`src/rtl/mem_sram_controller.sv`:
```
// MEM-stage load/store unit: each 32-bit access becomes two halfword accesses to a
// 16-bit SRAM, each lasting WAIT_CYCLES cycles, while freeze stalls the pipeline.
module mem_sram_controller #(
  parameter int unsigned BASE_ADDR   = 1024,
  parameter int unsigned WAIT_CYCLES = 5,
  parameter int unsigned SRAM_AW     = 18
) (
  input  logic               clk,
  input  logic               rst,
  input  logic               wb_en_in,
  input  logic               mem_r_en_in,
  input  logic               mem_w_en_in,
  input  logic [3:0]         dest_in,
  input  logic [31:0]        alu_res_in,
  input  logic [31:0]        val_Rm_in,
  output logic               wb_en_out,
  output logic               mem_r_en_out,
  output logic [3:0]         dest_out,
  output logic [31:0]        alu_res_out,
  output logic [31:0]        mem_read_data,
  output logic               ready,
  output logic               freeze,
  output logic [SRAM_AW-1:0] sram_addr,
  output logic [15:0]        sram_dq_out,
  output logic               sram_dq_oe,
  input  logic [15:0]        sram_dq_in,
  output logic               sram_we_n
);

  typedef enum logic [2:0] {IDLE, RD_LO, RD_HI, WR_LO, WR_HI, DONE} state_t;

  localparam logic [3:0]  CNT_LAST   = 4'(WAIT_CYCLES - 1);
  localparam logic [31:0] BASE       = 32'(BASE_ADDR);
  localparam bit          HOLD_CYCLE = (WAIT_CYCLES > 1);

  state_t      state;
  logic [3:0]  cnt;
  logic [31:0] off;
  logic [30:0] lo_full;
  logic [30:0] hi_full;
  logic        mem_req;
  logic        last;
  logic        unused_bits;

  assign off         = alu_res_in - BASE;
  assign lo_full     = {off[31:2], 1'b0};
  assign hi_full     = {off[31:2], 1'b1};
  assign unused_bits = ^{off[1:0], lo_full, hi_full};
  assign mem_req     = mem_r_en_in | mem_w_en_in;
  assign last        = (cnt == CNT_LAST);

  assign wb_en_out    = wb_en_in;
  assign mem_r_en_out = mem_r_en_in;
  assign dest_out     = dest_in;
  assign alu_res_out  = alu_res_in;

  // DONE forces ready so the pipeline advances exactly once per completed word.
  assign ready  = (state == DONE) | ~mem_req;
  assign freeze = mem_req & ~ready;

  always_ff @(posedge clk or negedge rst) begin
    if (!rst) begin
      state         <= IDLE;
      cnt           <= 4'd0;
      mem_read_data <= 32'd0;
    end else begin
      case (state)
        IDLE: begin
          cnt <= 4'd0;
          if (mem_w_en_in)      state <= WR_LO;
          else if (mem_r_en_in) state <= RD_LO;
        end
        RD_LO: begin
          if (last) begin
            cnt                 <= 4'd0;
            state               <= RD_HI;
            mem_read_data[15:0] <= sram_dq_in;
          end else begin
            cnt <= cnt + 4'd1;
          end
        end
        RD_HI: begin
          if (last) begin
            cnt                  <= 4'd0;
            state                <= DONE;
            mem_read_data[31:16] <= sram_dq_in;
          end else begin
            cnt <= cnt + 4'd1;
          end
        end
        WR_LO: begin
          if (last) begin
            cnt   <= 4'd0;
            state <= WR_HI;
          end else begin
            cnt <= cnt + 4'd1;
          end
        end
        WR_HI: begin
          if (last) begin
            cnt   <= 4'd0;
            state <= DONE;
          end else begin
            cnt <= cnt + 4'd1;
          end
        end
        DONE:    state <= IDLE;
        default: state <= IDLE;
      endcase
    end
  end

  // Pins decode straight from registered state so reset idles the bus immediately.
  always_comb begin
    sram_addr   = '0;
    sram_dq_out = 16'd0;
    sram_dq_oe  = 1'b0;
    sram_we_n   = 1'b1;
    case (state)
      RD_LO: sram_addr = lo_full[SRAM_AW-1:0];
      RD_HI: sram_addr = hi_full[SRAM_AW-1:0];
      WR_LO: begin
        sram_addr   = lo_full[SRAM_AW-1:0];
        sram_dq_out = val_Rm_in[15:0];
        sram_dq_oe  = 1'b1;
        sram_we_n   = last & HOLD_CYCLE;
      end
      WR_HI: begin
        sram_addr   = hi_full[SRAM_AW-1:0];
        sram_dq_out = val_Rm_in[31:16];
        sram_dq_oe  = 1'b1;
        sram_we_n   = last & HOLD_CYCLE;
      end
      default: ;
    endcase
  end

endmodule
```
`config.mk`:
```
export PLATFORM = ihp-sg13g2
export DESIGN_NAME = mem_sram_controller
export DESIGN_NICKNAME = d
export VERILOG_FILES = /design/src/rtl/mem_sram_controller.sv
export SDC_FILE = /design/constraint.sdc
export NUM_CORES = 1
export LEC_CHECK = 0
export BUFFER_PORTS_ARGS = -buffer_cell sg13g2_buf_2
export CAP_MARGIN = 0
export CELL_PAD_IN_SITES_DETAIL_PLACEMENT = 0
export CELL_PAD_IN_SITES_GLOBAL_PLACEMENT = 2
export CORE_MARGIN = 25
export CORE_UTILIZATION = 21
export CTS_CLUSTER_DIAMETER = 120
export DETAILED_ROUTE_END_ITERATION = 8
export PLACE_DENSITY_LB_ADDON = 0.25
export SYNTH_ARGS = -nofsm -noshare
export SYNTH_HDL_FRONTEND = slang
export SYNTH_SLANG_ARGS = --single-unit
export TNS_END_PERCENT = 20
```
`constraint.sdc`:
```
create_clock -name clk -period 1.6 [get_ports clk]
set_clock_uncertainty 0.2 [all_clocks]
set_input_delay 0.4 -clock clk [delete_from_list [all_inputs] [get_ports clk]]
set_output_delay 0.4 -clock clk [all_outputs]
set_load 0.01 [all_outputs]
```
==> results.md <==
- Status: finished with violations
- Failing checks: setup timing
- Flop pwr share: around half
- Cell Pwr Density: 732.7 mW/mm^2
- Yosys warning total: 1
- Netlist Area Pre-Place: around 0.0040 mm^2
- Cells along the critical path: buf_16 -> or4_1 -> buf_1 -> nor4_2 -> xnor2_1 -> nor2_1 -> buf_2
- Main combinational cell family by area after synthesis: multiplexers
- Synth top area share: 47.38%
- LEAKAGE: 851.6 nW
- Switch share: 27.67%
- Clk root buf: buf_4
- Area Growth Syn to Fin: 40.67%
- Slowest stage cell, crit path: or4_1
- XOR/XNOR share of the synthesized area: ~2.9%
- Multiplexer share of the synthesized area: between 15 and 20%
- Clk sinks: 39
- Measured slew at the worst slew-check pin: 220.5 ps
- CP delay by family, top: simple AND/OR/NAND/NOR gates
- # DRC: 0
- Vias in the first global route: 2,279
- List of most frequent post-synthesis cells: buf_1, dfrbpq_1, mux2_1
- Syn Area/Cell: ~17 um^2
- Compound-Gate Fraction of Synth Area: 8.893%
- CTS Buffer Depth: 2
- CP max stage delay: 250 ps
- Crit path kind: in -> out
- Clk pwr share: 10.3%
- DP HPWL: approximately 10 mm
- Setup TNS: -595.1 ps
- Worst skew pair latency: roughly 230 ps
- Initial Utilization: 21.52%
- # diodes: 0
- CP endpoint kind: output port
- F_max: 0.5731 GHz
- Cell taking the most area after synthesis: dfrbpq_1
- WP data required: 1000 ps
- Share of post-route cells with drive strength above 1: a little over 50%
- Tmin final: 1745 ps
- FP Rows: 36
- Top-count cell post-synth: buf_1
- Switching power: 1.150 mW
- CP Buf/Inv Count: 3
- Layer with the highest usage: Metal2
- Combinational power share: 41.1%
- Routed vias: 2,052
- Pre-Repair DR Iteration Count: 4
- Routed WL: 12.08 mm
- Internal: 3.006 mW
- Synth top area cells: dfrbpq_1, mux2_1, buf_1, a22oi_1, nor2_1
- Unrepaired setup endpoints after global routing: yes
- Iteration-0 DRC Markers: 82
- Placer Congestion: 0.5792
- Mapped Nets: 329
- Crit-path max FO: 5
- Routed Antenna Nets: 0
- Post-route cell area: 0.005674 mm^2
- Cells after synthesis: 240
- Tap Cells: 0
- Worst hold slack: 112.5 ps
- CP startpoint: alu_res_in[13]
- I/O Buffers: 156
- Tot GR Track Use: around 4.5%
- Max-cap violation count: 0
- Die span in x: 188.6 um
- Final hold vios: 0
- Simple-gate share of the synthesized area: 12.73%
- # IOs: 197
- GR Util Metal4: less than 1%
- First-pass GRT wire length: 17.24 mm
- Nets: ~480
- Worst IR drop on VDD: 3.062 mV
- Arr. time, crit path: 1140 ps
- CTS tree: done
- Final max-slew violation count: 0
- DR WL/cell: around 31 um
- Vias per cell: ~5.2
- Period utilization: 109.1%
- FF+latch count, synth: 39
- Die footprint: about 0.036 mm^2
- # setup viols final: 12
- Sequential-to-total area share from yosys stat: 47.38%
- CTS Buf Count: 9
- H-tree depth: 3
- Initial antenna violation count: 0
- Top FF cell, synth: dfrbpq_1
- Metal2 Use GR: 9.759%
- Worst hold path type: reg -> reg
- Global-route Metal3 utilization: 8.204%
- Synth cell types: 28
- Core Util, Final: 30.27%
- Grt ovf: 0
- Relative slew slack: 91.21%
- Clock slew at reported path FFs: 40 ps
- Pin count of the biggest net entering global routing: 9
- Hold_sp: cnt[3]$_DFFE_PN0P_
- Pins over their fanout limit: 0
- Final worst setup slack: -145.0 ps
- Post-DP Area: 0.005320 mm^2
- Core footprint: 0.01875 mm^2
- Chip height: 188.6 um
- CP startpoint kind: input pin
- Worst R2R Start: cnt[0]$_DFFE_PN0P_
-- through the flow --
step,instances,setup WS [ps],power [mW]
5_1_grt,392,-204.0,4.430
3_5_place_dp,377,-164.9,3.655
6_report,392,-145.0,4.157
3_3_place_gp,377,-172.1,3.658
4_1_cts,389,-137.5,4.200
2_1_floorplan,240,-17.20,2.866
-- layer usage --
layer / up-vias / part of all wire [%] / routed length, um
Metal4: 2 / 1.0 / 124
Metal2: 920 / 48 / 5855
Metal5: - / 0.017 / 2
Metal1: 1103 / - / -
Metal3: 27 / 50 / 6098
-- area by class of cell --
cell class / count / area, um^2
Clock inverter: 1 / 5.443
Clock buffer: 9 / 130.6
Fill cell: 1269 / 13070
Sequential cell: 39 / 1918
Timing Repair Buffer: 193 / 1872
Inverter: 19 / 103.4
Multi-Input combinational cell: 131 / 1644
-- sequential cells by signal, indices dropped and copies added, names as in the netlist --
signal         cells
mem_read_data     32
cnt                4
state              3
-- worst paths after layout --
kind | to | slack [ps] | cells past startpoint
worst max register to register | mem_read_data[4]$_DFFE_PN0P_ | 130 | 5
min in group asynchronous | mem_read_data[24]$_DFFE_PN0P_ | 210 | 1
worst min-delay path | cnt[3]$_DFFE_PN0P_ | 110 | 2
max in group asynchronous | mem_read_data[4]$_DFFE_PN0P_ | 700 | 3
worst max-delay path | sram_addr[16] | -140 | 7
worst min register to register | cnt[3]$_DFFE_PN0P_ | 110 | 2
-- layout by cell type, fill, tap and decap left out, types with 4 or more instances in the layout --
cell / synthesis / final
a21oi_1: 8 / 6
a22oi_1: 16 / 16
and2_1: 10 / 8
buf_1: 45 / 23
buf_2: 2 / 159
buf_4: 2 / 11
buf_8: 2 / 8
dfrbpq_1: 39 / 35
dfrbpq_2: 0 / 4
inv_1: 19 / 20
mux2_1: 27 / 27
mux2_2: 6 / 6
nand2_1: 7 / 7
nor2_1: 17 / 15
o21ai_1: 5 / 5
or2_1: 5 / 4
xnor2_1: 6 / 6
-- worst min-delay path: cells and delay by family (launching register included) --
kind            cells  cell delay [ps]
flops               1              190
compound gates      1               50
simple gates        1               40
-- cell families after synthesis --
| logic type | count (synthesis) |
|---|---|
| AO/OA/AOI/OAI | 34 |
| XOR/XNOR | 8 |
| buffers and inverters | 70 |
| flip-flops | 39 |
| multiplexers | 33 |
| AND/OR/NAND/NOR | 56 |
-- power groups by stage --
stage                     Clock (mW)  Combinational (mW)  Sequential, mW
after global placement             0                1.63            2.03
after detailed placement           0                1.63            2.03
after CTS                      0.453                1.72            2.03
after global routing           0.488                1.89            2.05
final                          0.428                1.71            2.02
after floorplan                    0               0.812            2.05
-- what timing repair did --
item,CTS,global route
endpoints found under the hold margin,0,0
setup buffers,2,4
resized for setup,18,8
pin swaps,22,20
setup endpoints to repair,40,42
hold buffers,0,0
No activity file was read; power rests on OpenSTA's default activity.
